$ cat config.mk
export PLATFORM = ihp-sg13g2
export DESIGN_NAME = fetch_stage_q_flat
export DESIGN_NICKNAME = d
export VERILOG_FILES = /design/src/rtl/fetch_stage_q_if.sv /design/src/rtl/fetch_stage_q.sv /design/src/flat_wrapper.sv
export SDC_FILE = /design/constraint.sdc
export NUM_CORES = 1
export LEC_CHECK = 0
export BUFFER_PORTS_ARGS = -buffer_cell sg13g2_buf_2
export CAP_MARGIN = 30
export CELL_PAD_IN_SITES_DETAIL_PLACEMENT = 1
export CELL_PAD_IN_SITES_GLOBAL_PLACEMENT = 1
export CORE_AREA = 18 18 260 263
export CTS_BUF_LIST = sg13g2_buf_4
export DETAILED_ROUTE_END_ITERATION = 7
export DIE_AREA = 0 0 278 281
export GPL_ROUTABILITY_DRIVEN = 0
export PLACE_DENSITY_LB_ADDON = 0.1
export SYNTH_ARGS = -nofsm -noshare
export SYNTH_HDL_FRONTEND = slang
export SYNTH_SLANG_ARGS = --single-unit
export TNS_END_PERCENT = 100
$ cat constraint.sdc
create_clock -name _clk -period 4.49 [get_ports _clk]
set_input_delay 0.449 -clock _clk [delete_from_list [all_inputs] [get_ports _clk]]
set_output_delay 0.449 -clock _clk [all_outputs]
set_load 0.02 [all_outputs]
$ cat src/rtl/fetch_stage_q_if.sv
// Instruction-memory request/response bus between the fetch stage (master)
// and the memory subsystem (slave).
interface fetch_stage_q_if #(
  parameter int DATA_W = 32,
  parameter int ADDR_W = 32
);
  logic              imem_req;
  logic [ADDR_W-1:0] imem_addr;
  logic              imem_ready;
  logic              imem_rvalid;
  logic [DATA_W-1:0] imem_rdata;

  modport master (
    output imem_req,
    output imem_addr,
    input  imem_ready,
    input  imem_rvalid,
    input  imem_rdata
  );

  modport slave (
    input  imem_req,
    input  imem_addr,
    output imem_ready,
    output imem_rvalid,
    output imem_rdata
  );
endinterface

$ cat src/rtl/fetch_stage_q.sv
// Decoupled instruction fetch: PC issues pipelined imem requests, responses land in a prefetch
// queue towards ID. Optional misaligned-redirect trap enabled by FETCH_MISALIGN_TRAP_EN.
module fetch_stage_q #(
  parameter int                DATA_W          = 32,
  parameter int                ADDR_W          = 32,
  parameter logic [ADDR_W-1:0] RESET_PC        = '0,
  parameter int                QUEUE_DEPTH     = 4,
  parameter int                MAX_OUTSTANDING = 2
) (
  input  logic                _clk,
  input  logic                _reset,
  input  logic                _pcWrite,
  input  logic                redirect_valid,
  input  logic [ADDR_W-1:0]   redirect_pc,
  fetch_stage_q_if.master     imem,
  output logic                if_valid,
  output logic [DATA_W-1:0]   if_instr,
  output logic [ADDR_W-1:0]   if_pc,
  output logic [ADDR_W-1:0]   if_pc_next,
  input  logic                id_ready,
  output logic                fetch_fault
);

  localparam int PTR_W = $clog2(QUEUE_DEPTH);
  localparam int CNT_W = PTR_W + 1;
  localparam int TAG_W = (MAX_OUTSTANDING > 1) ? $clog2(MAX_OUTSTANDING) : 1;

  localparam logic [CNT_W:0]    DEPTH_LIM = (CNT_W+1)'(QUEUE_DEPTH);
  localparam logic [CNT_W-1:0]  OUTS_LIM  = CNT_W'(MAX_OUTSTANDING);
  localparam logic [CNT_W-1:0]  CNT_ONE   = CNT_W'(1);
  localparam logic [PTR_W-1:0]  PTR_ONE   = PTR_W'(1);
  localparam logic [TAG_W-1:0]  TAG_ONE   = TAG_W'(1);
  localparam logic [TAG_W-1:0]  TAG_LAST  = TAG_W'(MAX_OUTSTANDING - 1);
  localparam logic [ADDR_W-1:0] PC_STEP   = ADDR_W'(4);

  logic [ADDR_W-1:0] pc;
  logic [ADDR_W-1:0] target_pc;
  logic              misalign;
  logic              fault;

  logic [CNT_W-1:0]  occ, occ_nxt;
  logic [CNT_W-1:0]  outst, outst_nxt;
  logic [CNT_W-1:0]  discard;
  logic [CNT_W:0]    in_flight;

  logic [PTR_W-1:0]  q_head, q_tail;
  logic [DATA_W-1:0] q_instr [QUEUE_DEPTH];
  logic [ADDR_W-1:0] q_pc    [QUEUE_DEPTH];

  logic [ADDR_W-1:0] tag_pc  [MAX_OUTSTANDING];
  logic [TAG_W-1:0]  tag_rd, tag_wr;

  logic accept, resp_live, resp_drop, push, pop;

  function automatic logic [TAG_W-1:0] tag_next(input logic [TAG_W-1:0] p);
    return (p == TAG_LAST) ? '0 : p + TAG_ONE;
  endfunction

`ifdef FETCH_MISALIGN_TRAP_EN
  assign target_pc = redirect_pc;
  assign misalign  = |redirect_pc[1:0];
`else
  assign target_pc = redirect_pc & ~ADDR_W'(3);
  assign misalign  = 1'b0;
`endif

  assign fetch_fault = fault;

  // Issue is budgeted against queue space so every live response is guaranteed a slot.
  always_comb begin
    in_flight      = {1'b0, occ} + {1'b0, outst};
    imem.imem_req  = _reset && _pcWrite && !redirect_valid && !fault &&
                     (in_flight < DEPTH_LIM) && (outst < OUTS_LIM);
    imem.imem_addr = pc;
    accept         = imem.imem_req && imem.imem_ready;
    resp_live      = imem.imem_rvalid && (discard == '0);
    resp_drop      = imem.imem_rvalid && (discard != '0);
    push           = resp_live && !redirect_valid;
    pop            = if_valid && id_ready && !redirect_valid;
  end

  always_comb begin
    outst_nxt = outst;
    if (accept)           outst_nxt = outst_nxt + CNT_ONE;
    if (imem.imem_rvalid) outst_nxt = outst_nxt - CNT_ONE;
    occ_nxt = occ;
    if (push) occ_nxt = occ_nxt + CNT_ONE;
    if (pop)  occ_nxt = occ_nxt - CNT_ONE;
  end

  always_ff @(posedge _clk or negedge _reset) begin
    if (!_reset) begin
      pc      <= RESET_PC;
      occ     <= '0;
      outst   <= '0;
      discard <= '0;
      q_head  <= '0;
      q_tail  <= '0;
      tag_rd  <= '0;
      tag_wr  <= '0;
      fault   <= 1'b0;
    end else begin
      outst <= outst_nxt;
      if (redirect_valid) begin
        // Everything still in flight is stale; a response landing now is dropped on the spot.
        pc      <= target_pc;
        discard <= imem.imem_rvalid ? outst - CNT_ONE : outst;
        occ     <= '0;
        q_head  <= '0;
        q_tail  <= '0;
        tag_rd  <= '0;
        tag_wr  <= '0;
        fault   <= misalign;
      end else begin
        if (accept) begin
          pc     <= pc + PC_STEP;
          tag_wr <= tag_next(tag_wr);
        end
        if (resp_drop) discard <= discard - CNT_ONE;
        if (resp_live) tag_rd  <= tag_next(tag_rd);
        if (push)      q_tail  <= q_tail + PTR_ONE;
        if (pop)       q_head  <= q_head + PTR_ONE;
        occ <= occ_nxt;
      end
    end
  end

  always_ff @(posedge _clk) begin
    if (accept) tag_pc[tag_wr] <= pc;
    if (push) begin
      q_instr[q_tail] <= imem.imem_rdata;
      q_pc[q_tail]    <= tag_pc[tag_rd];
    end
  end

  always_comb begin
    if_valid   = (occ != '0);
    if_instr   = if_valid ? q_instr[q_head]        : '0;
    if_pc      = if_valid ? q_pc[q_head]           : '0;
    if_pc_next = if_valid ? q_pc[q_head] + PC_STEP : '0;
  end

endmodule

$ cat src/flat_wrapper.sv
// flat-port wrapper written by rule: the top's interface ports become plain ports
module fetch_stage_q_flat 
#(
  parameter int                DATA_W          = 32,
  parameter int                ADDR_W          = 32,
  parameter logic [ADDR_W-1:0] RESET_PC        = '0,
  parameter int                QUEUE_DEPTH     = 4,
  parameter int                MAX_OUTSTANDING = 2
)
  (_clk, _reset, _pcWrite, redirect_valid, redirect_pc, if_valid, if_instr, if_pc, if_pc_next, id_ready, fetch_fault, imem_imem_req, imem_imem_addr, imem_imem_ready, imem_imem_rvalid, imem_imem_rdata);
  fetch_stage_q_if #(.DATA_W(DATA_W), .ADDR_W(ADDR_W)) imem_i ();
  input  logic _clk;
  input  logic _reset;
  input  logic _pcWrite;
  input  logic redirect_valid;
  input  logic [ADDR_W-1:0] redirect_pc;
  output logic if_valid;
  output logic [DATA_W-1:0] if_instr;
  output logic [ADDR_W-1:0] if_pc;
  output logic [ADDR_W-1:0] if_pc_next;
  input  logic id_ready;
  output logic fetch_fault;
  output wire logic [$bits(imem_i.imem_req)-1:0] imem_imem_req;
  output wire logic [$bits(imem_i.imem_addr)-1:0] imem_imem_addr;
  input wire logic [$bits(imem_i.imem_ready)-1:0] imem_imem_ready;
  input wire logic [$bits(imem_i.imem_rvalid)-1:0] imem_imem_rvalid;
  input wire logic [$bits(imem_i.imem_rdata)-1:0] imem_imem_rdata;
  assign imem_imem_req = imem_i.imem_req;
  assign imem_imem_addr = imem_i.imem_addr;
  assign imem_i.imem_ready = imem_imem_ready;
  assign imem_i.imem_rvalid = imem_imem_rvalid;
  assign imem_i.imem_rdata = imem_imem_rdata;
  fetch_stage_q #(.DATA_W(DATA_W), .ADDR_W(ADDR_W), .RESET_PC(RESET_PC), .QUEUE_DEPTH(QUEUE_DEPTH), .MAX_OUTSTANDING(MAX_OUTSTANDING)) u_core (._clk(_clk), ._reset(_reset), ._pcWrite(_pcWrite), .redirect_valid(redirect_valid), .redirect_pc(redirect_pc), .imem(imem_i), .if_valid(if_valid), .if_instr(if_instr), .if_pc(if_pc), .if_pc_next(if_pc_next), .id_ready(id_ready), .fetch_fault(fetch_fault));
endmodule
# Word-level counts from Yosys, hierarchy flattened
# Memories as Yosys holds them, arrays and structs flattened.
# Index checks and enable logic that the tools add are counted.
[classes]
n_addsub = 13
mul = 0
div = 0
order_cmp = 2
eq_ne = 0
n_shift = 0
n_mux = 27
bitwise_logic = 0
n_reduce_logical = 19
[ops]
columns = ["cell", "count"]
rows = [
  ["32-bit 2-to-1 mux", 5],
  ["32-bit by 3-bit adder with 32-bit output, second input constant", 2],
  ["3-bit 2-to-1 mux", 8],
  ["3-bit by 1-bit subtractor with 3-bit output, second input constant", 4],
  ["1-bit logical AND", 10],
  ["1-bit 2-to-1 mux", 10],
  ["2-bit nonzero test", 5],
  ["2-bit 2-to-1 mux", 4],
  ["3-bit by 1-bit adder with 3-bit output, second input constant", 2],
  ["3-bit nonzero test", 2],
  ["2-bit by 1-bit adder with 2-bit output, second input constant", 2],
  ["3-bit by 3-bit adder with 4-bit output", 1],
  ["4-bit by 3-bit < comparator with 1-bit output, second input constant", 1],
  ["3-bit zero test", 1],
  ["3-bit by 2-bit < comparator with 1-bit output, second input constant", 1],
  ["1-bit adder, second input constant", 2],
  ["1-bit zero test", 1],
]
[word_totals]
regBits = 47
latch_bits = 0
mem_bits_rw = 320
mem_bits_ro = 0
inputBits = 71
elab_cells = 72
n_memories = 3
[memory_table]
columns = ["memory", "words", "word_bits", "rd", "rd_ports_with_merged_regs", "write_ports", "line", "source"]
rows = [
  ["u_core.q_instr", 4, 32, 1, 0, 1, "fetch_stage_q.sv:47", "logic [DATA_W-1:0] q_instr [QUEUE_DEPTH];"],
  ["u_core.q_pc", 4, 32, 1, 0, 1, "fetch_stage_q.sv:48", "logic [ADDR_W-1:0] q_pc [QUEUE_DEPTH];"],
  ["u_core.tag_pc", 2, 32, 1, 0, 1, "fetch_stage_q.sv:50", "logic [ADDR_W-1:0] tag_pc [MAX_OUTSTANDING];"],
]

# Logic depth before layout (Yosys ltp)
# Gate-level depths: netlist of the first run.
[depth]
ltp_word = 8
ltp_mapped = 11
mapped_depth_nobuf = 6

# Worst setup path before layout of the first run
# No wires, ideal clock.
[synth_path]
path_kind = "register -> output"
startpoint = "register u_core.q_head[0]"
endpoint = "output port if_pc_next[27]"
arrival_time_ns = 1.495
setup_slack_ns = 2.546
stages_incl_launch_ff = 10
n_path_buf = 3
cell_sequence = "dfrbpq_1 -> buf_16 -> buf_8 -> mux4_1 -> and3_1 -> and4_1 -> buf_1 -> nand4_1 -> xor2_1 -> nor2_1"
[synth_between]
elab_chain_len = 3
[synth_lines]
columns = ["element", "line", "source"]
rows = [
  ["from (decl)", "fetch_stage_q.sv:46", "logic [PTR_W-1:0] q_head, q_tail;"],
  ["from (signal assigned)", "fetch_stage_q.sv:122", "if (pop) q_head <= q_head + PTR_ONE;"],
  ["memory 4 x 32 bit", "-", ""],
  ["32-bit by 3-bit adder with 32-bit output", "fetch_stage_q.sv:140", "if_pc_next = if_valid ? q_pc[q_head] + PC_STEP : '0;"],
  ["32-bit 2-to-1 mux", "fetch_stage_q.sv:140", ""],
  ["to (decl)", "flat_wrapper.sv:20", "output logic [ADDR_W-1:0] if_pc_next;"],
]
# Every way passes these cells.

# Worst setup path in the final report of the first run
[layout_path]
startpoint = "register u_core.q_head[0]"
endpoint = "output port if_instr[10]"
[layout_between]
elab_chain_len = 2
[layout_lines]
columns = ["element", "line", "source"]
rows = [
  ["memory 4 x 32 bit", "-", ""],
  ["32-bit 2-to-1 mux", "fetch_stage_q.sv:138", "if_instr = if_valid ? q_instr[q_head] : '0;"],
  ["to (decl)", "flat_wrapper.sv:18", "output logic [DATA_W-1:0] if_instr;"],
]
# Every way passes these cells.

==> results of run 1 <==
-- per-layer routing --
metal,vias to the layer above,GRT usage [%],routed length [µm]
Metal5,-,0,0
Metal4,0,0.0490,729
Metal3,119,15.6,25600
Metal2,5548,24.8,33200
Metal1,6398,-,-
-- cells in the mapped netlist, types with 2 or more instances --
master	count	area share [%]
a21o_1	15	0.62
a21oi_1	81	2.4
a221oi_1	3	0.14
a22oi_1	11	0.39
and2_1	16	0.47
and3_1	12	0.50
and4_1	7	0.33
buf_1	119	2.8
buf_2	12	0.35
buf_4	3	0.14
buf_8	2	0.15
dfrbpq_1	353	56
inv_1	20	0.35
mux2_1	179	11
mux4_1	62	7.7
nand2_1	147	3.5
nand2b_1	8	0.24
nand3_1	30	0.88
nand3b_1	6	0.25
nand4_1	16	0.57
nor2_1	79	1.9
nor2b_1	97	2.9
nor3_1	15	0.44
nor4_1	2	0.071
nor4_2	3	0.21
o21ai_1	138	4.1
or3_1	5	0.21
xnor2_1	15	0.71
xor2_1	17	0.80
-- cell families (layout without fill, tap and decap cells) --
family	after synthesis	after routing	share of synthesized area, %
xor+xnor	32	32	1.51
buf+inv	157	467	3.96
flops	353	353	56.2
compound gates	248	248	7.61
other cells	2	315	0.0472
mux	241	241	18.2
simple gates	445	445	12.4
-- path summary, 6_finish.rpt --
check | from | end | slack [ps] | cells after the start
worst min-delay path | redirect_pc[28] | u_core.imem.imem_addr[28] | 170 | 3
max in group asynchronous | _reset | u_core.imem.imem_addr[23] | 3320 | 5
min in group asynchronous | _reset | u_core.imem.imem_addr[6] | 520 | 2
worst max-delay path | u_core.q_head[0] | if_instr[10] | 990 | 8
worst max register to register | u_core.discard[0] | u_core.q_pc[0][4] | 2130 | 8
worst min register to register | u_core.q_pc[1][30] | u_core.q_pc[1][30] | 290 | 2
-- through the flow --
step           util [%]  hold WS [ps]
2_1_floorplan         -           262
3_3_place_gp       59.4           271
3_5_place_dp       59.4           275
4_1_cts            61.8           137
5_1_grt            61.8           108
6_report           61.8           168
-- power by group --
part / total, mW / switching [mW] / internal (mW)
Clock: 1.47 / 0.779 / 0.690
Sequential: 5.38 / 0.252 / 5.13
Combinational: 2.06 / 1.02 / 1.03
Total: 8.91 / 2.05 / 6.85
-- cell type report --
type | count | share of cell area (%)
clock buffer | 81 | 3.26
clock inverter | 34 | 0.573
inverter | 20 | 0.302
multi-input combinational | 966 | 33.9
sequential | 353 | 47.9
tie | 315 | 6.34
timing repair buffer | 332 | 7.66
-- state kept, by name, summed over array words and instances, names as in the netlist --
register,cells
u_core.q_instr,128
u_core.occ,3
u_core.outst,3
u_core.discard,3
u_core.q_tail,2
u_core.tag_pc,60
u_core.tag_wr,1
u_core.tag_rd,1
u_core.imem.imem_addr,30
u_core.q_head,2
u_core.q_pc,120
-- worst register-to-register path: stages, from the launching register on --
cell	delay, ps
dfrbpq_1	180
nand2b_1	160
or3_1	230
nor4_1	750
buf_2	340
buf_1	190
buf_1	200
nor2_1	70
a21oi_1	70
==> results.sh, run 1 <==
export IMPL_run_status="finished, violations left"
export IMPL_violations="max-fanout violations"
export IMPL_finalHoldViolations=0
export IMPL_critical_path_cell_chain="buf_2, buf_1, buf_1, buf_1, buf_1, mux4_1, nor2b_1, buf_2"
export IMPL_postRouteWirelength_um=59500
export IMPL_initial_utilization_pct=52.7
export IMPL_cts_sinks=353
export IMPL_die_h_um=281
export IMPL_fillerInstances=3598
export IMPL_antenna_cells=0
export IMPL_detailed_place_area_um2=34700
export IMPL_worst_path_dominant_cell_family="buffers and inverters"
export IMPL_wl_per_cell_um=28.3
export IMPL_design_core_area_um2=58400
export IMPL_route_detailed_vias_per_inst=5.74
export IMPL_grt_total_usage_pct=9.90
export IMPL_drv_slew=0
export IMPL_ir_worst_vdd_uv=4400
export IMPL_post_route_cell_area_um2=36100
export IMPL_crit_path_end_kind="output port"
export IMPL_leakagePower_nw=1380
export IMPL_htreeDepth=4
export IMPL_finalSetupTns_ps=0
export IMPL_max_slew_margin_rel_pct=62.1
export IMPL_cts_resized=0
export IMPL_setup_viol=0
export IMPL_most_common_cell_after_layout_fill_and_taps_aside="dfrbpq_1"
export IMPL_cts_buffers_inserted=78
export IMPL_ant_nets=0
export IMPL_layout_setup_ws_ps=992
export IMPL_path_common_cell="buf_1"
export IMPL_cts_max_path_buffers=3
export IMPL_ys_warnings_count=1
export IMPL_io_pins=202
export IMPL_first_iter_violations=427
export IMPL_worstSkewPairLatency_ps=440
export IMPL_cts_hold_buffers_added=0
export IMPL_dpl_hpwl_um=47500
export IMPL_synth_cell_area_um2=30800
export IMPL_fmax_mhz=286
export IMPL_fin_crit_period_ps=3500
export IMPL_clk_transition_reported_paths_ps=50
export IMPL_placed_cells_incl_taps=1986
export IMPL_tightestPinTransition_ps=950
export IMPL_worst_path_buf_inv=6
export IMPL_wire_length_of_the_first_global_routing_pass_um=92600
export IMPL_path_type_of_the_worst_min_delay_path="input port to register"
export IMPL_final_cell_mix="353 x dfrbpq_1, 308 x tiehi, 195 x buf_2"
export IMPL_num_tap_cells=0
export IMPL_chipWidth_um=278
export IMPL_final_nets=2137
export IMPL_instances_no_fill=2101
export IMPL_crit_path_top_delay_cell="buf_1"
export IMPL_drv_fanout=1
export IMPL_synth_lib_cells_used_distinct=34
export IMPL_grt_overflow=0
export IMPL_pre_cts_slack_ps=1390
export IMPL_maximum_number_of_pins_on_one_net_before_global_route_repair=17
export IMPL_regArea_um2=17300
export IMPL_syn_inst=1478
export IMPL_buffer_ports_inserted=192
export IMPL_yosys_reg_bits=353
export IMPL_area_delta_synth_final_pct=17.3
export IMPL_synthesis_area_per_instance_um2=20.8
export IMPL_finClkSkew_ps=29.0
export IMPL_synth_top_flop_cell="dfrbpq_1"
export IMPL_multi_input_gate_area_um2=12200
export IMPL_ys_seq_area_share_pct=56.2
export IMPL_detail_route_drc_violations=0
export IMPL_critPathArrivalTime_ps=3050
export IMPL_clock_tree_root_cell="buf_4"
export IMPL_postCtsSetupRepairBufs=0
export IMPL_cp_slowest_stage_delay_ps=410
export IMPL_fin_total_pwr_mw=8.91
export IMPL_worst_endpoint_required_ps=4040
export IMPL_critical_path_startpoint_type="register"
export IMPL_drt_pass1_iter_count=4
export IMPL_period_utilization_post_route_pct=77.9
export IMPL_rsz0062_at_grt="false"
export IMPL_path_max_fanout=8
export IMPL_first_global_vias=13184
export IMPL_drive_above_1_share_pct=13.8
export IMPL_die_area_um2=78100
export IMPL_pwr_density_cell_nw_per_um2=247
export IMPL_detailroute_via_count=12065
export IMPL_timing_setup_critical_path_class="register to output port"
export IMPL_fp_row_count=64
export IMPL_cts_tree="done"
export IMPL_maxCapViolations=0
export IMPL_antenna_found_initial=0
Power figures use the tool's default switching activity.
==> run 2, diff against run 1 <==
- CORE_AREA: 18 18 260 263 -> 18 18 281 284
- DIE_AREA: 0 0 278 281 -> 0 0 299 302
- clock period: 4.49 -> 2.82 ns (I/O delays scaled with it)
==> results.sh, run 2 (synthesis gave the netlist of run 1 again) <==
export IMPL_tightestPinTransition_ps=575
export IMPL_fin_hold_ws_ps=61.6
export IMPL_wire_length_of_the_first_global_routing_pass_um=92700
export IMPL_flip_flop_count_of_the_largest_register_all_copies_and_words_added=128
export IMPL_timing_setup_critical_path_class="register to output port"
export IMPL_num_tap_cells=0
export IMPL_rsz0062_at_grt="false"
export IMPL_cts_sinks=353
export IMPL_reg_to_reg_critical_path_startpoint="u_core.discard[0]"
export IMPL_die_area_um2=90300
export IMPL_cts_max_path_buffers=3
export IMPL_detailed_place_area_um2=34900
export IMPL_regArea_um2=17300
export IMPL_maximum_number_of_pins_on_one_net_before_global_route_repair=17
export IMPL_pre_cts_slack_ps=301
export IMPL_route_detailed_vias_per_inst=5.61
export IMPL_run_status="finished, violations left"
export IMPL_cts_tree="done"
export IMPL_detail_route_drc_violations=0
export IMPL_layout_setup_ws_ps=236
export IMPL_ant_nets=0
export IMPL_wl_per_cell_um=28.3
export IMPL_fillerInstances=4476
export IMPL_leakagePower_nw=2040
export IMPL_die_h_um=302
export IMPL_area_delta_synth_final_pct=19.8
export IMPL_crit_start="u_core.q_head[0]"
export IMPL_maxCapViolations=0
export IMPL_reg_top3="u_core.q_instr (128), u_core.q_pc (120), u_core.tag_pc (60)"
export IMPL_timing_rr_end="u_core.q_pc[2][10]"
export IMPL_first_global_vias=13312
export IMPL_reg2reg_slack_ps=910
export IMPL_htreeDepth=4
export IMPL_io_pins=202
export IMPL_max_slew_margin_rel_pct=77.1
export IMPL_post_route_cell_area_um2=36900
export IMPL_chipWidth_um=299
export IMPL_crit_path_top_delay_cell="buf_1"
export IMPL_initial_utilization_pct=44.3
export IMPL_worstSkewPairLatency_ps=440
export IMPL_drt_pass1_iter_count=4
export IMPL_antenna_cells=0
export IMPL_buffer_ports_inserted=192
export IMPL_fp_row_count=70
export IMPL_pwr_density_cell_nw_per_um2=386
export IMPL_final_cell_mix="351 x dfrbpq_1, 308 x tiehi, 207 x buf_2"
export IMPL_first_iter_violations=444
export IMPL_utilization_pct=53.1
export IMPL_cts_buffers_inserted=81
export IMPL_drive_above_1_share_pct=14.3
export IMPL_registers_top_by_ff_count="u_core.q_instr"
export IMPL_critical_path_startpoint_type="register"
export IMPL_grt_overflow=0
export IMPL_critPathArrivalTime_ps=2300
export IMPL_worst_endpoint_required_ps=2540
export IMPL_finalHoldViolations=0
export IMPL_finClkSkew_ps=17.5
export IMPL_drv_fanout=1
export IMPL_finalSetupTns_ps=0
export IMPL_clock_tree_root_cell="buf_4"
export IMPL_clk_transition_reported_paths_ps=40
export IMPL_fin_crit_period_ps=2580
export IMPL_design_core_area_um2=69500
export IMPL_drv_slew=0
export IMPL_timing_reg2reg_worst_path_depth=7
export IMPL_cp_endpoint="if_instr[13]"
export IMPL_path_common_cell="buf_1"
export IMPL_critical_path_cell_chain="buf_4, buf_1, buf_1, mux4_1, nor2b_1, buf_2"
export IMPL_violations="max-fanout violations"
export IMPL_postRouteWirelength_um=60800
export IMPL_period_utilization_post_route_pct=91.6
export IMPL_cp_slowest_stage_delay_ps=460
export IMPL_dpl_hpwl_um=47900
export IMPL_crit_path_end_kind="output port"
export IMPL_final_nets=2196
export IMPL_fmax_mhz=387
export IMPL_path_type_of_the_worst_min_delay_path="input port to register"
export IMPL_path_max_fanout=8
export IMPL_antenna_found_initial=0
export IMPL_grt_total_usage_pct=8.68
export IMPL_setup_viol=0
export IMPL_most_common_cell_after_layout_fill_and_taps_aside="dfrbpq_1"
export IMPL_ir_worst_vdd_uv=8940
export IMPL_multi_input_gate_area_um2=12200
export IMPL_detailroute_via_count=12058
[run 2: cell types whose count changed in the layout (fill, tap and decap cells not counted), sizes merged]
| cell | before | now |
|---|---|---|
| inv | 54 | 48 |
| buf | 413 | 434 |
| dlygate4sd3 | 0 | 35 |
[run 2: layout make-up]
class                      instances  area share (%)
clock inverter                    28           0.448
sequential                       353            46.9
multi-input combinational        966            33.2
inverter                          20           0.295
tie                              315            6.20
timing repair buffer             388            9.75
clock buffer                      81            3.19
[run 2: where the power goes]
part / switching, mW / total [mW] / internal [mW]
registers: 0.399 / 8.57 / 8.17
clock network: 1.21 / 2.30 / 1.09
logic: 1.66 / 3.36 / 1.70
total: 3.27 / 14.2 / 11.0
[run 2: worst max-delay path: cells and delay by family (launching register included)]
family | cells | cell delay (ps)
buf+inv | 4 | 1150
mux | 1 | 350
flops | 1 | 290
simple gates | 1 | 90
[run 2: timing repair]
| action | 4_1_cts | 5_1_grt |
|---|---|---|
| pin swaps | 2 | 3 |
| gates resized for setup | 2 | 7 |
| gates cloned | 0 | 0 |
| endpoints found under the hold margin | 6 | 48 |
| setup endpoints to repair | 17 | 19 |
| hold buffers | 6 | 29 |
| setup buffers | 4 | 4 |
[run 2: metrics by stage]
stage / power [mW] / std cells
2_1_floorplan: 10.9 / 1791
3_3_place_gp: 11.9 / 1999
3_5_place_dp: 12.0 / 1999
4_1_cts: 14.3 / 2118
5_1_grt: 14.9 / 2151
6_report: 14.2 / 2151
[run 2: worst min-delay path by stage]
stage | from | to | cells past startpoint
finish | imem_imem_rdata[13] | u_core.q_instr[3][13] | 2
global route | imem_imem_rdata[0] | u_core.q_instr[0][0] | 2
CTS | redirect_pc[5] | u_core.imem.imem_addr[5] | 3
detailed placement | u_core.q_pc[2][2] | u_core.q_pc[2][2] | 2
global placement | u_core.q_pc[2][9] | u_core.q_pc[2][9] | 2
floorplan | u_core.q_pc[1][10] | u_core.q_pc[1][10] | 2
[run 2: metal layers]
layer | routed length [µm] | global-route usage, % | share of wire, % | vias to the layer above
Metal5 | 0 | 0 | 0 | -
Metal4 | 907 | 0.129 | 1.5 | 0
Metal3 | 27600 | 14.3 | 45 | 83
Metal2 | 32300 | 21.0 | 53 | 5461
Metal1 | - | - | - | 6514
==> run 3, diff against run 2 <==
- CORE_AREA: 18 18 281 284 -> 18 18 268 271
- DIE_AREA: 0 0 299 302 -> 0 0 286 289
- clock period: 2.82 -> 2.85 ns (I/O delays scaled with it)
==> results.sh, run 3 (synthesis gave the netlist of run 1 again) <==
export IMPL_final_nets=2179
export IMPL_finClkSkew_ps=13.5
export IMPL_pwr_density_cell_nw_per_um2=386
export IMPL_wire_length_of_the_first_global_routing_pass_um=92600
export IMPL_most_common_cell_after_layout_fill_and_taps_aside="dfrbpq_1"
export IMPL_design_core_area_um2=62300
export IMPL_placed_cells_incl_taps=1997
export IMPL_fin_hold_ws_ps=30.2
export IMPL_worst_endpoint_required_ps=2570
export IMPL_path_max_fanout=8
export IMPL_fillerInstances=3878
export IMPL_chipWidth_um=286
export IMPL_detail_route_drc_violations=0
export IMPL_htreeDepth=4
export IMPL_setup_viol=0
export IMPL_pre_cts_slack_ps=429
export IMPL_reg2reg_slack_ps=880
export IMPL_drt_pass1_iter_count=4
export IMPL_area_delta_synth_final_pct=18.7
export IMPL_wl_per_cell_um=28.1
export IMPL_path_type_of_the_worst_min_delay_path="input port to register"
export IMPL_first_iter_violations=545
export IMPL_cts_sinks=353
export IMPL_fmax_mhz=378
export IMPL_maximum_number_of_pins_on_one_net_before_global_route_repair=17
export IMPL_combPwrFrac_pct=23.8
export IMPL_grt_total_usage_pct=9.36
export IMPL_fin_total_pwr_mw=14.1
export IMPL_violations="max-fanout violations"
export IMPL_wl_metal3_um=26200
export IMPL_max_slew_margin_rel_pct=74.7
export IMPL_sequentialPowerShare_pct=60.1
export IMPL_p_sw_mw=3.25
export IMPL_fp_row_count=66
export IMPL_antenna_cells=0
export IMPL_ant_nets=0
export IMPL_postRouteWirelength_um=60200
export IMPL_first_global_vias=13210
export IMPL_layout_setup_ws_ps=202
export IMPL_clock_tree_root_cell="buf_4"
export IMPL_wl_metal4_um=1110
export IMPL_worstSkewPairLatency_ps=430
export IMPL_final_cell_mix="351 x dfrbpq_1, 308 x tiehi, 206 x buf_2"
export IMPL_cts_max_path_buffers=3
export IMPL_clk_transition_reported_paths_ps=40
export IMPL_multi_input_gate_area_um2=12200
export IMPL_p_sw_share_pct=23.0
export IMPL_registers_top_by_ff_count="u_core.q_instr"
export IMPL_io_pins=202
export IMPL_maxCapViolations=0
export IMPL_crit_path_end_kind="output port"
export IMPL_die_h_um=289
export IMPL_drive_above_1_share_pct=14.5
export IMPL_cts_buffers_inserted=78
export IMPL_drv_slew=0
export IMPL_num_tap_cells=0
export IMPL_dpl_hpwl_um=47300
export IMPL_leakagePower_nw=1600
export IMPL_wl_metal2_um=32900
export IMPL_power_share_clock_pct=16.1
export IMPL_finalHoldViolations=0
export IMPL_tightestPinTransition_ps=634
export IMPL_cell_internal_pwr_mw=10.8
export IMPL_critPathArrivalTime_ps=2360
export IMPL_buffer_ports_inserted=192
export IMPL_instances_no_fill=2140
export IMPL_flip_flop_count_of_the_largest_register_all_copies_and_words_added=128
export IMPL_reg_top3="u_core.q_instr (128), u_core.q_pc (120), u_core.tag_pc (60)"
export IMPL_timing_setup_critical_path_class="register to output port"
export IMPL_regArea_um2=17300
export IMPL_antenna_found_initial=0
export IMPL_detailroute_via_count=12190
export IMPL_period_utilization_post_route_pct=92.9
export IMPL_critical_path_startpoint_type="register"
export IMPL_grt_overflow=0
export IMPL_ir_worst_vdd_uv=9760
export IMPL_drv_fanout=1
export IMPL_finalSetupTns_ps=0
export IMPL_route_detailed_vias_per_inst=5.70
export IMPL_fin_crit_period_ps=2650
export IMPL_cts_tree="done"
export IMPL_run_status="finished, violations left"
export IMPL_initial_utilization_pct=49.4
export IMPL_die_area_um2=82700
run 3: cell count changes in the layout (fill, tap and decap cells not counted), sizes merged:
cell / delta
dlygate4sd3: -29
buf: +15
inv: +3
run 3: layout make-up:
class | instances | share of cell area, %
inverter | 20 | 0.298
clock buffer | 81 | 3.22
sequential | 353 | 47.4
timing repair buffer | 374 | 8.85
multi-input combinational | 966 | 33.5
clock inverter | 31 | 0.512
tie | 315 | 6.26
run 3: repair_timing:
action / 4_1_cts / 5_1_grt
setup endpoints to repair: 4 / 24
setup buffers: 4 / 21
gates resized for setup: 0 / 10
endpoints found under the hold margin: 0 / 6
pin swaps: 3 / 3
gates cloned: 0 / 0
hold buffers: 0 / 6
run 3: worst max-delay path, cell delays in order (launching register included):
cell	delay (ps)
dfrbpq_2	240
buf_2	150
buf_4	190
mux4_1	270
and3_1	200
and4_2	290
buf_1	130
nand4_1	150
xor2_1	130
nor2_1	70
buf_2	110
run 3: through the flow:
stage | area [µm²] | utilization [%]
2_1_floorplan | 33000 | -
3_5_place_dp | 34800 | 55.9
6_report | 36500 | 58.7
5_1_grt | 36500 | 58.7
3_3_place_gp | 34800 | 55.9
4_1_cts | 36200 | 58.2
run 3: per-layer routing:
metal | GRT usage, % | share of wire, %
Metal3 | 15.1 | 43
Metal2 | 22.8 | 55
Metal4 | 0.241 | 1.8
Metal5 | 0 | 0
run 3: worst paths after layout:
check,endpoint,startpoint,depth (start not counted)
max,if_pc_next[27],u_core.q_head[0],10
min,u_core.imem.imem_addr[28],redirect_pc[28],3
max reg2reg,u_core.q_instr[1][18],u_core.discard[0],7
min reg2reg,u_core.q_pc[1][21],u_core.q_pc[1][21],2
max in group asynchronous,u_core.q_head[0],_reset,3
min in group asynchronous,u_core.imem.imem_addr[9],_reset,1
run 3: power by group through the flow:
stage / clock (mW) / combinational, mW / sequential [mW]
6_report: 2.27 / 3.35 / 8.48
3_3_place_gp: 0 / 3.22 / 8.54
4_1_cts: 2.31 / 3.32 / 8.49
2_1_floorplan: 0 / 2.40 / 8.42
5_1_grt: 2.53 / 3.68 / 8.55
3_5_place_dp: 0 / 3.29 / 8.58
